The PDK used here is IHP SG13G2 with a modified .lib file: the timing, capacitance and power values were changed, while the .lef, .gds and wire RC files are unchanged. All results below are for the modified .lib, and differ from what the original PDK gives.

==> config.mk <==
export PLATFORM = ihp-sg13g2
export DESIGN_NAME = sub_align_64
export DESIGN_NICKNAME = d
export VERILOG_FILES = /design/src/rtl/sub_align_64.sv
export SDC_FILE = /design/constraint.sdc
export NUM_CORES = 1
export LEC_CHECK = 0
export BUFFER_PORTS_ARGS = -buffer_cell sg13g2_buf_2
export CELL_PAD_IN_SITES_DETAIL_PLACEMENT = 0
export CELL_PAD_IN_SITES_GLOBAL_PLACEMENT = 1
export CORE_MARGIN = 22
export CORE_UTILIZATION = 35
export CTS_BUF_LIST = sg13g2_buf_16
export DETAILED_ROUTE_END_ITERATION = 10
export LIB_FILES = /design/modified/sg13g2_stdcell_typ_1p20V_25C.lib
export PLACE_DENSITY_LB_ADDON = 0.1
export SYNTH_ARGS = -nofsm -noshare
export SYNTH_HDL_FRONTEND = slang
export SYNTH_SLANG_ARGS = --single-unit
==> constraint.sdc <==
create_clock -name clk -period 3 [get_ports clk]
set_clock_uncertainty 0.1 [all_clocks]
set_input_delay 0.3 -clock clk [delete_from_list [all_inputs] [get_ports clk]]
set_output_delay 0.3 -clock clk [all_outputs]
set_load 0.05 [all_outputs]
==> src/rtl/sub_align_64.sv <==
`default_nettype none
// ============================================================================
// Module   : sub_align_64
// Purpose  : Back-end of the 64-bit pipelined subtractor. Delays the operand
//            pair and its valid tag by LAT cycles so they line up with the
//            external negator output neg_b, forms a + neg_b with status flags,
//            and buffers results in a first-word-fall-through FIFO with a
//            ready/valid output and sticky overflow-drop detection.
// Ports    : clk, rst (async, active-high)
//            in_valid, in_a, in_b  - operand pair (in_b also feeds negator)
//            neg_b                 - negator output, -in_b from LAT edges ago
//            out_valid/out_ready   - FIFO head handshake
//            out_diff, out_zero, out_neg, out_ovf, out_borrow - head entry
//            count                 - FIFO occupancy
//            drop_err              - sticky: result lost on a full FIFO
// Revision : 1.0 - initial release
// ============================================================================
module sub_align_64 #(
    parameter int LAT   = 7,
    parameter int DEPTH = 4,
    parameter int CW    = 3
) (
    input  logic          clk,
    input  logic          rst,
    input  logic          in_valid,
    input  logic [63:0]   in_a,
    input  logic [63:0]   in_b,
    input  logic [63:0]   neg_b,
    output logic          out_valid,
    input  logic          out_ready,
    output logic [63:0]   out_diff,
    output logic          out_zero,
    output logic          out_neg,
    output logic          out_ovf,
    output logic          out_borrow,
    output logic [CW-1:0] count,
    output logic          drop_err
);

    localparam int AW = (DEPTH > 1) ? $clog2(DEPTH) : 1;
    localparam int EW = 68;  // {diff, zero, neg, ovf, borrow}

    // ------------------------------------------------------------------
    // Alignment delay line (never stalls, the negator cannot stall)
    // ------------------------------------------------------------------
    logic [LAT-1:0]        valid_q, valid_d;
    logic [LAT-1:0][63:0]  a_q, a_d;
    logic [LAT-1:0][63:0]  b_q, b_d;

    always_comb begin
        valid_d    = valid_q;
        a_d        = a_q;
        b_d        = b_q;
        valid_d[0] = in_valid;
        a_d[0]     = in_a;
        b_d[0]     = in_b;
        for (int i = 1; i < LAT; i++) begin
            valid_d[i] = valid_q[i-1];
            a_d[i]     = a_q[i-1];
            b_d[i]     = b_q[i-1];
        end
    end

    // Only the valid tags need reset; stale data behind a cleared tag is inert.
    always_ff @(posedge clk or posedge rst) begin
        if (rst) begin
            valid_q <= '0;
        end else begin
            valid_q <= valid_d;
        end
    end

    always_ff @(posedge clk) begin
        a_q <= a_d;
        b_q <= b_d;
    end

    // ------------------------------------------------------------------
    // Compute in the tail cycle
    // ------------------------------------------------------------------
    logic          tail_valid;
    logic [63:0]   tail_a;
    logic [63:0]   tail_b;
    logic [63:0]   diff;
    logic          flag_zero;
    logic          flag_neg;
    logic          flag_ovf;
    logic          flag_borrow;
    logic [EW-1:0] entry;

    always_comb begin
        tail_valid  = valid_q[LAT-1];
        tail_a      = a_q[LAT-1];
        tail_b      = b_q[LAT-1];
        diff        = tail_a + neg_b;
        flag_zero   = (diff == 64'd0);
        flag_neg    = diff[63];
        // Flags use the delayed b rather than neg_b: -0 and -MIN_INT are
        // their own negations, so neg_b alone cannot tell the sign of b.
        flag_ovf    = (tail_a[63] != tail_b[63]) && (diff[63] != tail_a[63]);
        flag_borrow = (tail_a < tail_b);
        entry       = {diff, flag_zero, flag_neg, flag_ovf, flag_borrow};
    end

    // ------------------------------------------------------------------
    // Result FIFO (first-word-fall-through)
    // ------------------------------------------------------------------
    logic [EW-1:0] mem_q [DEPTH];
    logic [AW-1:0] wr_ptr_q, wr_ptr_d;
    logic [AW-1:0] rd_ptr_q, rd_ptr_d;
    logic [CW-1:0] count_q, count_d;
    logic          drop_q, drop_d;
    logic          fifo_empty;
    logic          fifo_full;
    logic          do_pop;
    logic          do_push;
    logic          drop_now;

    always_comb begin
        fifo_empty = (count_q == '0);
        fifo_full  = (count_q == CW'(DEPTH));
        do_pop     = !fifo_empty && out_ready;
        // A full FIFO still accepts a push when the head leaves the same edge.
        do_push    = tail_valid && (!fifo_full || do_pop);
        drop_now   = tail_valid && fifo_full && !do_pop;

        wr_ptr_d   = do_push ? wr_ptr_q + AW'(1) : wr_ptr_q;
        rd_ptr_d   = do_pop  ? rd_ptr_q + AW'(1) : rd_ptr_q;

        count_d    = count_q;
        if (do_push && !do_pop) begin
            count_d = count_q + CW'(1);
        end else if (!do_push && do_pop) begin
            count_d = count_q - CW'(1);
        end

        drop_d     = drop_q || drop_now;
    end

    always_ff @(posedge clk or posedge rst) begin
        if (rst) begin
            wr_ptr_q <= '0;
            rd_ptr_q <= '0;
            count_q  <= '0;
            drop_q   <= 1'b0;
        end else begin
            wr_ptr_q <= wr_ptr_d;
            rd_ptr_q <= rd_ptr_d;
            count_q  <= count_d;
            drop_q   <= drop_d;
        end
    end

    always_ff @(posedge clk) begin
        if (do_push) begin
            mem_q[wr_ptr_q] <= entry;
        end
    end

    // ------------------------------------------------------------------
    // Outputs: head entry falls through; reads zero while empty
    // ------------------------------------------------------------------
    logic [EW-1:0] head;

    always_comb begin
        head      = fifo_empty ? '0 : mem_q[rd_ptr_q];
        out_valid = !fifo_empty;
        {out_diff, out_zero, out_neg, out_ovf, out_borrow} = head;
        count     = count_q;
        drop_err  = drop_q;
    end

endmodule
`default_nettype wire

==> ihp-sg13g2_excerpts/config.mk <==
# Some lines of ihp-sg13g2/config.mk
# The design's config.mk overrides what is set with ?=.
export DONT_USE_CELLS += \
sg13g2_lgcp_1 \
sg13g2_sighold \
sg13g2_slgcp_1 \
sg13g2_dfrbp_2
export IO_PLACER_V ?= Metal2
export IO_PLACER_H ?= Metal3
export CORE_MARGIN ?= 17.5
export PLACE_DENSITY ?= 0.65
export MIN_ROUTING_LAYER    ?= Metal2
export MAX_ROUTING_LAYER    ?= Metal5
==> ihp-sg13g2_excerpts/tech.lef <==
# Some lines of ihp-sg13g2/lef/sg13g2_tech.lef
LAYER Metal1
  TYPE ROUTING ;
  DIRECTION HORIZONTAL ;
  PITCH 0.42 ;
  WIDTH 0.16 ;
END Metal1
LAYER Metal2
  TYPE ROUTING ;
  DIRECTION VERTICAL ;
  PITCH 0.48 ;
  WIDTH 0.20 ;
END Metal2
LAYER Metal3
  TYPE ROUTING ;
  DIRECTION HORIZONTAL ;
  PITCH 0.42 ;
  WIDTH 0.20 ;
END Metal3
LAYER Metal4
  TYPE ROUTING ;
  DIRECTION VERTICAL ;
  PITCH 0.48 ;
  WIDTH 0.20 ;
END Metal4
LAYER Metal5
  TYPE ROUTING ;
  DIRECTION HORIZONTAL ;
  PITCH 0.42 ;
  WIDTH 0.20 ;
END Metal5
# Some lines of ihp-sg13g2/lef/sg13g2_stdcell.lef
SITE CoreSite
  CLASS CORE ;
  SIZE 0.48 BY 3.78 ;
END CoreSite
==> ihp-sg13g2_excerpts/setRC.tcl <==
# Some lines of ihp-sg13g2/setRC.tcl
# Resistance in kohm and capacitance in pF, per um of wire. Final timing uses extracted values instead.
set_layer_rc -layer Metal2 -resistance 2.53519E-03 -capacitance 1.69121E-04
set_layer_rc -layer Metal3 -resistance 1.54329E-03 -capacitance 1.82832E-04
set_layer_rc -layer Metal4 -resistance 6.31424E-04 -capacitance 1.66454E-04
set_layer_rc -layer Metal5 -resistance 6.84051E-04 -capacitance 8.57431E-05
set_wire_rc -signal -resistance 2.07259E-03 -capacitance 1.73072E-04
set_wire_rc -clock -resistance 2.48603E-03 -capacitance 1.44812E-04
==> ihp-sg13g2_excerpts/modified/cells.lib <==
/* Modified .lib (not the original IHP SG13G2 values) */
/* Excerpt of the modified library that the flow read. Cells: for some kinds of gate, the type with
   the most total area after synthesis. Some cells of the worst setup path after synthesis are
   included. Some of that path's arcs have their delay table, with only the index points near the
   path's slews and loads. Of an arc's conditions, only those that set its delay on the path are
   kept. The other tables are samples, cut to their first index points. Other cells, attributes and
   tables are omitted. */
/* /design/modified/sg13g2_stdcell_typ_1p20V_25C.lib (modified) */
library (sg13g2_stdcell_typ_1p20V_25C) {
  delay_model : table_lookup;
  capacitive_load_unit (1,pf);
  leakage_power_unit : "1pW";
  time_unit : "1ns";
  voltage_unit : "1V";
  nom_voltage : 1.2;
  power_lut_template (POWER_7x7ds1) {
    variable_1 : input_transition_time;
    variable_2 : total_output_net_capacitance;
  }
  lu_table_template (TIMING_DELAY_7x7ds1) {
    variable_1 : input_net_transition;
    variable_2 : total_output_net_capacitance;
  }
  power_lut_template (passive_POWER_7x1ds1) {
    variable_1 : input_transition_time;
  }
  cell (sg13g2_a21o_1) {
    area : 12.7008;
    pin (X) {
      direction : "output";
      function : "((A1*A2)+B1)";
      timing () {
        related_pin : "A1";
        timing_sense : positive_unate;
        timing_type : combinational;
        when : "!B1";
        cell_rise (TIMING_DELAY_7x7ds1) {
          index_1 ("0.0186, 0.0966, 0.174, 0.3294");
          index_2 ("0.001, 0.0234, 0.039");
          values ( \
            "0.0977301, 0.183267, 0.236522", \
            "0.141138, 0.226825, 0.280056", \
            "0.171901, 0.258947, 0.312219", \
            "0.217213, 0.305915, 0.359424" \
          );
        }
      }
    }
    pin (A1) {
      direction : "input";
      capacitance : 0.00241865;
    }
    pin (A2) {
      direction : "input";
      capacitance : 0.00249853;
    }
    pin (B1) {
      direction : "input";
      capacitance : 0.00234215;
    }
  }
  cell (sg13g2_a21oi_1) {
    area : 9.072;
    cell_leakage_power : 72.1205;
    pin (Y) {
      direction : "output";
      function : "!((A1*A2)+B1)";
    }
    pin (A1) {
      direction : "input";
      capacitance : 0.00268239;
    }
    pin (A2) {
      direction : "input";
      capacitance : 0.00271405;
    }
    pin (B1) {
      direction : "input";
      capacitance : 0.00256168;
    }
  }
  cell (sg13g2_and2_1) {
    area : 9.072;
    cell_leakage_power : 82.566;
    pin (X) {
      direction : "output";
      function : "(A*B)";
    }
    pin (A) {
      direction : "input";
      capacitance : 0.00269511;
    }
    pin (B) {
      direction : "input";
      capacitance : 0.00268829;
    }
  }
  cell (sg13g2_and4_1) {
    area : 14.5152;
    pin (X) {
      direction : "output";
      function : "(A*B*C*D)";
      timing () {
        related_pin : "D";
        timing_sense : positive_unate;
        timing_type : combinational;
        cell_rise (TIMING_DELAY_7x7ds1) {
          index_1 ("0.0186, 0.0966");
          index_2 ("0.001, 0.0234");
          values ( \
            "0.188553, 0.300395", \
            "0.226286, 0.338645" \
          );
        }
      }
    }
    pin (A) {
      direction : "input";
      capacitance : 0.00251196;
    }
    pin (B) {
      direction : "input";
      capacitance : 0.00264554;
    }
    pin (C) {
      direction : "input";
      capacitance : 0.00264066;
    }
    pin (D) {
      direction : "input";
      capacitance : 0.0026491;
    }
  }
  cell (sg13g2_buf_1) {
    area : 7.2576;
    cell_leakage_power : 73.9124;
    pin (X) {
      direction : "output";
      function : "A";
    }
    pin (A) {
      direction : "input";
      capacitance : 0.00187861;
    }
  }
  cell (sg13g2_buf_4) {
    area : 14.5152;
    pin (X) {
      direction : "output";
      function : "A";
      timing () {
        related_pin : "A";
        timing_sense : positive_unate;
        timing_type : combinational;
        cell_fall (TIMING_DELAY_7x7ds1) {
          index_1 ("0.0186, 0.0966, 0.174");
          index_2 ("0.001, 0.0936");
          values ( \
            "0.051829, 0.105116", \
            "0.0828714, 0.136996", \
            "0.103356, 0.159211" \
          );
        }
      }
    }
    pin (A) {
      direction : "input";
      capacitance : 0.00307278;
    }
  }
  cell (sg13g2_dfrbpq_1) {
    area : 48.9888;
    cell_leakage_power : 301.204;
    pin (Q) {
      direction : "output";
      function : "IQ";
      timing () {
        related_pin : "CLK";
        timing_sense : non_unate;
        timing_type : rising_edge;
        cell_rise (TIMING_DELAY_7x7ds1) {
          index_1 ("0.0186, 0.0966, 0.174");
          index_2 ("0.001, 0.0234");
          values ( \
            "0.121923, 0.172814", \
            "0.151229, 0.202568", \
            "0.171251, 0.222495" \
          );
        }
      }
    }
    pin (CLK) {
      direction : "input";
      capacitance : 0.0026312;
      internal_power () {
        rise_power (passive_POWER_7x1ds1) {
          index_1 ("0.0186, 0.0966");
          values ( \
            "0.0128143, 0.0123662" \
          );
        }
      }
    }
    pin (D) {
      direction : "input";
      capacitance : 0.00134864;
    }
    pin (RESET_B) {
      direction : "input";
      capacitance : 0.00483233;
    }
    ff (IQ,IQN) {
      clear : "RESET_B'";
      clocked_on : "CLK";
      next_state : "D";
    }
  }
  cell (sg13g2_inv_1) {
    area : 5.4432;
    cell_leakage_power : 45.3623;
    pin (Y) {
      direction : "output";
      function : "!(A)";
      timing () {
        related_pin : "A";
        timing_sense : negative_unate;
        timing_type : combinational;
        cell_rise (TIMING_DELAY_7x7ds1) {
          index_1 ("0.0186, 0.0966");
          index_2 ("0.001, 0.0234, 0.039");
          values ( \
            "0.0170687, 0.0704644, 0.106354", \
            "0.0330617, 0.105725, 0.143044" \
          );
        }
      }
    }
    pin (A) {
      direction : "input";
      capacitance : 0.00240866;
    }
  }
  cell (sg13g2_mux4_1) {
    area : 38.1024;
    cell_leakage_power : 227.838;
    pin (X) {
      direction : "output";
      function : "(A0*(!S0*!S1))+(A1*(S0*!S1))+(A2*(!S0*S1))+(A3*(S0*S1))";
      timing () {
        related_pin : "A0";
        timing_sense : positive_unate;
        timing_type : combinational;
        cell_rise (TIMING_DELAY_7x7ds1) {
          index_1 ("0.0186, 0.0966");
          index_2 ("0.001, 0.0234, 0.039");
          values ( \
            "0.101745, 0.16071, 0.193985", \
            "0.12613, 0.185195, 0.218483" \
          );
        }
      }
    }
    pin (A0) {
      direction : "input";
      capacitance : 0.00205898;
    }
    pin (A1) {
      direction : "input";
      capacitance : 0.00204221;
    }
    pin (A2) {
      direction : "input";
      capacitance : 0.00205798;
    }
    pin (A3) {
      direction : "input";
      capacitance : 0.00210368;
    }
    pin (S0) {
      direction : "input";
      capacitance : 0.0061041;
    }
    pin (S1) {
      direction : "input";
      capacitance : 0.00371336;
    }
  }
  cell (sg13g2_nand2_1) {
    area : 7.2576;
    cell_leakage_power : 37.373;
    pin (Y) {
      direction : "output";
      function : "!(A*B)";
      internal_power () {
        related_pin : "B";
        rise_power (POWER_7x7ds1) {
          index_1 ("0.0186, 0.0966, 0.174");
          index_2 ("0.001, 0.0234, 0.039");
          values ( \
            "0.0012468, 0.0013411, 0.00132532", \
            "0.00114929, 0.00125409, 0.00125741", \
            "0.00122365, 0.00121467, 0.00123839" \
          );
        }
      }
    }
    pin (A) {
      direction : "input";
      capacitance : 0.00265506;
    }
    pin (B) {
      direction : "input";
      capacitance : 0.00273987;
    }
  }
  cell (sg13g2_nand3b_1) {
    area : 12.7008;
    pin (Y) {
      direction : "output";
      function : "!(!A_N*B*C)";
      timing () {
        related_pin : "B";
        timing_sense : negative_unate;
        timing_type : combinational;
        cell_fall (TIMING_DELAY_7x7ds1) {
          index_1 ("0.0186, 0.0966");
          index_2 ("0.001, 0.0234");
          values ( \
            "0.0489214, 0.167405", \
            "0.0704943, 0.196567" \
          );
        }
      }
    }
    pin (A_N) {
      direction : "input";
      capacitance : 0.00204476;
    }
    pin (B) {
      direction : "input";
      capacitance : 0.00273524;
    }
    pin (C) {
      direction : "input";
      capacitance : 0.00275065;
    }
  }
  cell (sg13g2_nor2b_1) {
    area : 9.072;
    cell_leakage_power : 74.2471;
    pin (Y) {
      direction : "output";
      function : "!(A+!B_N)";
    }
    pin (A) {
      direction : "input";
      capacitance : 0.00271884;
    }
    pin (B_N) {
      direction : "input";
      capacitance : 0.00210731;
    }
  }
  cell (sg13g2_nor3_1) {
    area : 9.072;
    pin (Y) {
      direction : "output";
      function : "!(A+B+C)";
      timing () {
        related_pin : "B";
        timing_sense : negative_unate;
        timing_type : combinational;
        cell_rise (TIMING_DELAY_7x7ds1) {
          index_1 ("0.0186, 0.0966");
          index_2 ("0.001, 0.0234, 0.039");
          values ( \
            "0.0563498, 0.21343, 0.321474", \
            "0.0762215, 0.236126, 0.344461" \
          );
        }
      }
    }
    pin (A) {
      direction : "input";
      capacitance : 0.00280021;
    }
    pin (B) {
      direction : "input";
      capacitance : 0.0028107;
    }
    pin (C) {
      direction : "input";
      capacitance : 0.00269585;
    }
  }
  cell (sg13g2_o21ai_1) {
    area : 9.072;
    cell_leakage_power : 78.5168;
    pin (Y) {
      direction : "output";
      function : "!((A1+A2)*B1)";
      timing () {
        related_pin : "A2";
        timing_sense : negative_unate;
        timing_type : combinational;
        cell_rise (TIMING_DELAY_7x7ds1) {
          index_1 ("0.0186, 0.0966, 0.174");
          index_2 ("0.001, 0.0234, 0.039");
          values ( \
            "0.0807076, 0.298582, 0.446756", \
            "0.121298, 0.347749, 0.496408", \
            "0.149788, 0.395777, 0.545041" \
          );
        }
      }
      internal_power () {
        related_pin : "B1";
        rise_power (POWER_7x7ds1) {
          index_1 ("0.0186, 0.0966, 0.174");
          index_2 ("0.001, 0.0234, 0.039");
          values ( \
            "0.00150174, 0.00195714, 0.00195038", \
            "0.00136574, 0.00174785, 0.0017824", \
            "0.00149723, 0.00161957, 0.00174049" \
          );
        }
      }
    }
    pin (A1) {
      direction : "input";
      capacitance : 0.00330412;
    }
    pin (A2) {
      direction : "input";
      capacitance : 0.00327379;
    }
    pin (B1) {
      direction : "input";
      capacitance : 0.00314544;
    }
  }
  cell (sg13g2_or2_1) {
    area : 9.072;
    cell_leakage_power : 78.1286;
    pin (X) {
      direction : "output";
      function : "(A+B)";
      timing () {
        related_pin : "A";
        timing_sense : positive_unate;
        timing_type : combinational;
        cell_rise (TIMING_DELAY_7x7ds1) {
          index_1 ("0.0186, 0.0966");
          index_2 ("0.001, 0.0234, 0.039");
          values ( \
            "0.0597487, 0.129681, 0.17572", \
            "0.0991422, 0.16963, 0.215725" \
          );
        }
      }
    }
    pin (A) {
      direction : "input";
      capacitance : 0.00249344;
    }
    pin (B) {
      direction : "input";
      capacitance : 0.00232009;
    }
  }
  cell (sg13g2_tiehi) {
    area : 7.2576;
    cell_leakage_power : 44.7109;
    pin (L_HI) {
      direction : "output";
      function : "1";
    }
  }
  cell (sg13g2_xnor2_1) {
    area : 14.5152;
    cell_leakage_power : 165.552;
    pin (Y) {
      direction : "output";
      function : "!(A^B)";
      timing () {
        related_pin : "B";
        timing_sense : non_unate;
        timing_type : combinational;
        cell_rise (TIMING_DELAY_7x7ds1) {
          index_1 ("0.0186, 0.0966, 0.174");
          index_2 ("0.001, 0.0234");
          values ( \
            "0.0537396, 0.205439", \
            "0.0860006, 0.246494", \
            "0.106233, 0.285567" \
          );
        }
      }
    }
    pin (A) {
      direction : "input";
      capacitance : 0.00494718;
    }
    pin (B) {
      direction : "input";
      capacitance : 0.00447771;
    }
  }
}
Results with the modified .lib:
======== Word-level counts from Yosys, hierarchy flattened ========
Memories as Yosys holds them, arrays and structs flattened.
Index checks and enable logic that the tools add are counted.
word-level totals
  flip-flop bits (word level) ............. 911
  bits in writable memories ............... 272
  input port bits ......................... 196
  output and inout bits ................... 73
  logic and storage cells ................. 50
  memories kept ........................... 1
operators by class
  add/sub/neg operators ................... 5
  order comparisons ....................... 1
  equality and inequality tests ........... 3
  muxes and demuxes ....................... 5
  reduce and logical (&&, ||, !) cells .... 16
memory list
  name   depth  width  read ports  clocked after memory_dff  write ports  RTL line  source
  mem_q  4      68     1           0                         1            108       logic [EW-1:0] mem_q [DEPTH];
operator list
  kind                                              number
  2-to-1 mux 68 bit                                 1
  adder 64 bit                                      1
  zero test 64 bit                                  1
  less-than comparator 64 bit                       1
  logical AND 1 bit                                 7
  2-to-1 mux 3 bit                                  2
  adder 2 x 1 -> 2 bit, second input constant       2
  zero test 1 bit                                   4
  adder 3 x 1 -> 3 bit, second input constant       1
  equality test 3 bit, second input constant        1
  zero test 3 bit                                   1
  subtractor 3 x 1 -> 3 bit, second input constant  1
  logical OR 1 bit                                  2
  2-to-1 mux 1 bit                                  2
  inequality test 1 bit                             2
  nonzero test 2 bit                                1

======== Longest topological paths before layout ========
  depth in word-level cells ............... 9
  gate-level depth with buffers ........... 20
  mapped depth without buffers ............ 13

======== Least setup slack after synthesis ========
No wires, ideal clock.
  path type ............................... input -> register
  start ................................... in neg_b[15]
  end ..................................... mem mem_q[1][3]
  library setup time ...................... 0.105 ns
  arrival time ............................ 2.500 ns
  data required time ...................... 2.795 ns
  path slack .............................. 0.295 ns
  stages .................................. 17
  path buffers ............................ 4
  cell sequence ........................... buf_16 xor2_1 and4_1 nand3b_1 buf_4 nor3_1 a21o_1 a221oi_1 buf_4 o21ai_1 a21oi_1 xnor2_1 and4_2 and4_1 nand4_1 buf_4 o21ai_1
between the ends
  cells in the longest elaborated chain, start to end .. 2
RTL lines
  what                RTL line  source
  start: declaration  28        input logic [63:0] neg_b,
  adder 64 bit        95        diff = tail_a + neg_b;
  zero test 64 bit    96        flag_zero = (diff == 64'd0);
  end: declaration    108
Every way passes these cells.

======== Final worst setup path ========
  start ................................... reg a_q, in the netlist tail_a[0]
  end ..................................... mem mem_q[0][24]
between the ends
  cells in the longest elaborated chain, start to end .. 1
RTL lines
  what                      RTL line  source
  start: declaration        47        logic [LAT-1:0][63:0] a_q, a_d;
  start signal: assignment  74        a_q <= a_d;
  adder 64 bit              95
Every way passes these cells.

======== The excerpt's cells in the synthesized netlist ========
instances and area
  cell                           number  area (um^2)
  dfrbpq_1                       1179    57757.8
  o21ai_1                        385     3492.7
  nand2_1                        363     2634.5
  mux4_1                         67      2552.9
  buf_1                          211     1531.4
  xnor2_1                        83      1204.8
  nor2b_1                        95      861.8
  a21oi_1                        89      807.4
  a21o_1                         36      457.2
  inv_1                          81      440.9
  and2_1                         36      326.6
  nor3_1                         30      272.2
  buf_4                          18      261.3
  or2_1                          26      235.9
  and4_1                         16      232.2
  nand3b_1                       12      152.4
  tiehi                          1       7.3
  types not in the excerpt (25)  547     6249.5
  all cells                      3275    79478.7

======== Worst setup path after synthesis, arc by arc ========
No wires, ideal clock.
start of the path
  path type ............................... input -> register
  input arrival ........................... 0.3000 ns
arc by arc
  cell      timing arc  transitions  input slew (ns)  load capacitance (pF)  arc delay (ns)  arrival at the output (ns)
  buf_16    A->X        rise->rise   0.0000           0.0183                 0.0418          0.3418
  xor2_1    A->X        rise->rise   0.0147           0.0102                 0.1422          0.4841
  and4_1    A->X        rise->rise   0.1269           0.0050                 0.2273          0.7114
  nand3b_1  B->Y        rise->fall   0.0647           0.0029                 0.0723          0.7837
  buf_4     A->X        fall->fall   0.0522           0.0116                 0.0714          0.8551
  nor3_1    B->Y        fall->rise   0.0210           0.0077                 0.1037          0.9588
  a21o_1    A1->X       rise->rise   0.1096           0.0026                 0.1524          1.1112
  a221oi_1  B1->Y       rise->fall   0.0350           0.0029                 0.0735          1.1847
  buf_4     A->X        fall->fall   0.0822           0.0253                 0.0913          1.2760
  o21ai_1   A2->Y       fall->rise   0.0298           0.0072                 0.1477          1.4237
  a21oi_1   A2->Y       rise->fall   0.1504           0.0045                 0.1247          1.5484
  xnor2_1   B->Y        fall->rise   0.0740           0.0164                 0.1851          1.7335
  and4_2    B->X        rise->rise   0.1939           0.0027                 0.3001          2.0336
  and4_1    D->X        rise->rise   0.0612           0.0027                 0.2175          2.2511
  nand4_1   A->Y        rise->fall   0.0554           0.0029                 0.0742          2.3253
  buf_4     A->X        fall->fall   0.0663           0.0128                 0.0777          2.4030
  o21ai_1   A1->Y       fall->rise   0.0221           0.0013                 0.0973          2.5003
at the end point
  arrival time ............................ 2.5003 ns
  data required time ...................... 2.7953 ns
  path slack .............................. 0.2950 ns

Results with the modified .lib:
==> run metrics <==
run status finished, violations left; failing checks fanout limit, setup timing; Reg-to-Reg End mem_q[0][24]; register area share after synthesis 72.7%; total number of vias 25,811; total global routing overflow 0; routed wire length 129 mm; CTS Buf Count 197; Hold Crit Endpoint tail_a[32]; wire length per cell 25.0 um; slew of the pin with the lowest slew margin 0.396 ns; relative slew slack 84.2%; count of pins on the block boundary 269; fin crit period 3.00 ns; hold path depth 0; Unique masters post-synth 42; Yosys top cell by area sg13g2_dfrbpq_1; antenna violations before repair 0; number of inserted diodes 0; unrepaired setup endpoints after global routing yes; delay contributed by the slowest stage of the critical path 0.19 ns; vias in the first global route 27,871; first-pass GRT wire length 195 mm; worst reg2reg startpoint tail_a[0]; arrival time at the worst endpoint 3.12 ns; worst setup slack for register-to-register paths -0.0002 ns; max capacitance violation total 0; global-route total usage across every layer 6.16%; most prevalent standard cell on the critical path sg13g2_buf_1; n_taps 0; critical path start-end classification flip-flop to flip-flop; clock slew at the register clock pins of the worst setup and hold paths 0.02 ns; die extent in x 521 um; leakage power 6.24 uW; die footprint 0.271 mm2; Syn Area/Cell 24.3 um2; data required time at the worst endpoint 3.12 ns; die height 521 um; synthesis-to-layout area growth 28.8%; number of sinks driven by the clock tree 1,179; core region area 0.225 mm2; number of hold violations in the final report 0; count of warnings emitted by yosys 1; number of slew-limit violations in the final report 0; RD Place Congestion 0.506; largest driver fanout on the critical path 5; P per Cell Area 493 mW/mm2; Vias per Instance 5.00; slowest CP cell sg13g2_and2_2; worst-skew pair later-pin latency 0.33 ns; count of nets left with antenna violations after detail routing 0; level count of the clock H-tree 5; cell at the root of the clock tree sg13g2_buf_16; clock tree from TritonCTS built; Clock Tree Buf Depth 4; top area cells in the synthesized netlist sg13g2_dfrbpq_1, sg13g2_o21ai_1, sg13g2_nand2_1; type of destination of the critical path flip-flop; # DRC 0; fraction of layout instances using a drive strength above 1 11.1%; most repeated cell in the gate-level netlist after synthesis sg13g2_dfrbpq_1; Nets 5,347; row count 125; 1st-pass router iterations 4; number of storage elements in the synthesis netlist 1,179; number of DRC violations after detailed-routing iteration 0 820; PnR worst setup slack -0.000181 ns; CP startpoint kind flip-flop; starting density of the core 35.3%; Fmax 333 MHz; most frequent cells after synthesis sg13g2_dfrbpq_1, sg13g2_o21ai_1, sg13g2_nand2_1; pins over their fanout limit 1; worst min-delay path startpoint a_d[416]; Primary FF master, synth sg13g2_dfrbpq_1; DPL Wire Length 98.3 mm; largest net degree at the start of global routing 17; final-layout worst hold slack 0.0419 ns; Pwr Total 50,400 uW; cell area after synthesis 0.0795 mm2; number of I/O port buffers 268; portion of synthesized cell area occupied by the leading cell type 72.7%; crit share post-route 100%; IR drop worst, VDD 7.00 mV; depth of the worst register-to-register path 37; Final Setup Violations 1; worst hold path class flip-flop to flip-flop; number of instances in the synthesized netlist 3,275
==> cell usage in the layout (no fill, tap or decap), drive strengths merged, types with 66 or more instances in the layout <==
cell	instances
a21oi	92
buf	872
dfrbpq	1179
dlygate4sd3	130
inv	82
mux4	67
nand2	363
nand3	66
nor2	113
nor2b	96
o21ai	385
tiehi	1164
xnor2	83
xor2	66
==> kinds of logic (layout without fill, tap and decap cells) <==
logic type      after synthesis  count (layout)  share of synthesized area [%]
other cells                   1            1164                        0.00913
xor+xnor                    149             149                           2.72
compound gates              582             582                           7.17
flops                      1179            1179                           72.7
simple gates                927             927                           10.0
buf+inv                     360            1084                           3.95
mux                          77              77                           3.44
==> power by group <==
| part | total, uW | switching [uW] | internal [uW] |
|---|---|---|---|
| Sequential | 28200 | 591 | 27600 |
| Combinational | 7120 | 4210 | 2900 |
| Clock | 15100 | 4330 | 10800 |
| Total | 50400 | 9130 | 41300 |
==> through the flow <==
step	TNS, ns	area [um2]	instances	setup WS, ns	utilization (%)
final	-0.000181	102000	5162	-0.000181	45.5
after global routing	-1.97	102000	5162	-0.212	45.5
after CTS	0	102000	5125	0.00180	45.3
after detailed placement	-2.31	90000	4744	-0.437	40.0
after global placement	-1.96	90000	4744	-0.369	40.0
after floorplan	0	87900	4438	0.295	-
==> worst max-delay path, delay by kind of cell, from the launching register on <==
kind                   cells  cell delay (ns)
flip-flops                 1             0.16
buffers and inverters     29             1.66
AND/OR/NAND/NOR            3             0.43
AO/OA/AOI/OAI              5             0.56
==> final cells by class <==
type / count / area (um2)
clock buffer: 210 / 9530
fill: 12782 / 123000
inverter: 82 / 448
multi-input combinational: 1735 / 18700
sequential: 1179 / 57800
tie: 1164 / 8450
timing repair buffer: 792 / 7530
==> sequential cells by signal, summed over array words and instances, names as in the netlist <==
| register | flops |
|---|---|
| valid_q | 7 |
| tail_a | 64 |
| rd_ptr_q | 2 |
| mem_q | 268 |
| drop_err | 1 |
| b_d | 384 |
| tail_b | 64 |
| a_d | 384 |
| count | 3 |
| wr_ptr_q | 2 |
==> metal layers <==
layer   part of all wire, %  global-route usage (%)  wire length [um]
Metal2                   50                    13.4             64900
Metal3                   49                    11.3             63600
Metal4                 0.36                  0.0305               466
Metal5                0.012                       0                15
==> worst max path at each step <==
stage	cells past startpoint	from	end	slack, ns
after floorplan	17	neg_b[15]	mem_q[1][3]	0.29
after global placement	19	neg_b[0]	mem_q[2][3]	-0.37
after detailed placement	19	neg_b[0]	mem_q[1][3]	-0.44
after CTS	20	tail_a[3]	mem_q[1][3]	0.002
after global routing	20	tail_a[15]	mem_q[2][3]	-0.21
final	37	tail_a[0]	mem_q[0][24]	-0.0002
==> what timing repair did <==
action	CTS	global route
hold endpoints to repair	131	0
setup endpoints to repair	4	19
pin swaps	21	53
setup buffers	41	38
gates resized for setup	4	27
hold buffers	130	0
(Power assumes the default switching activity.)
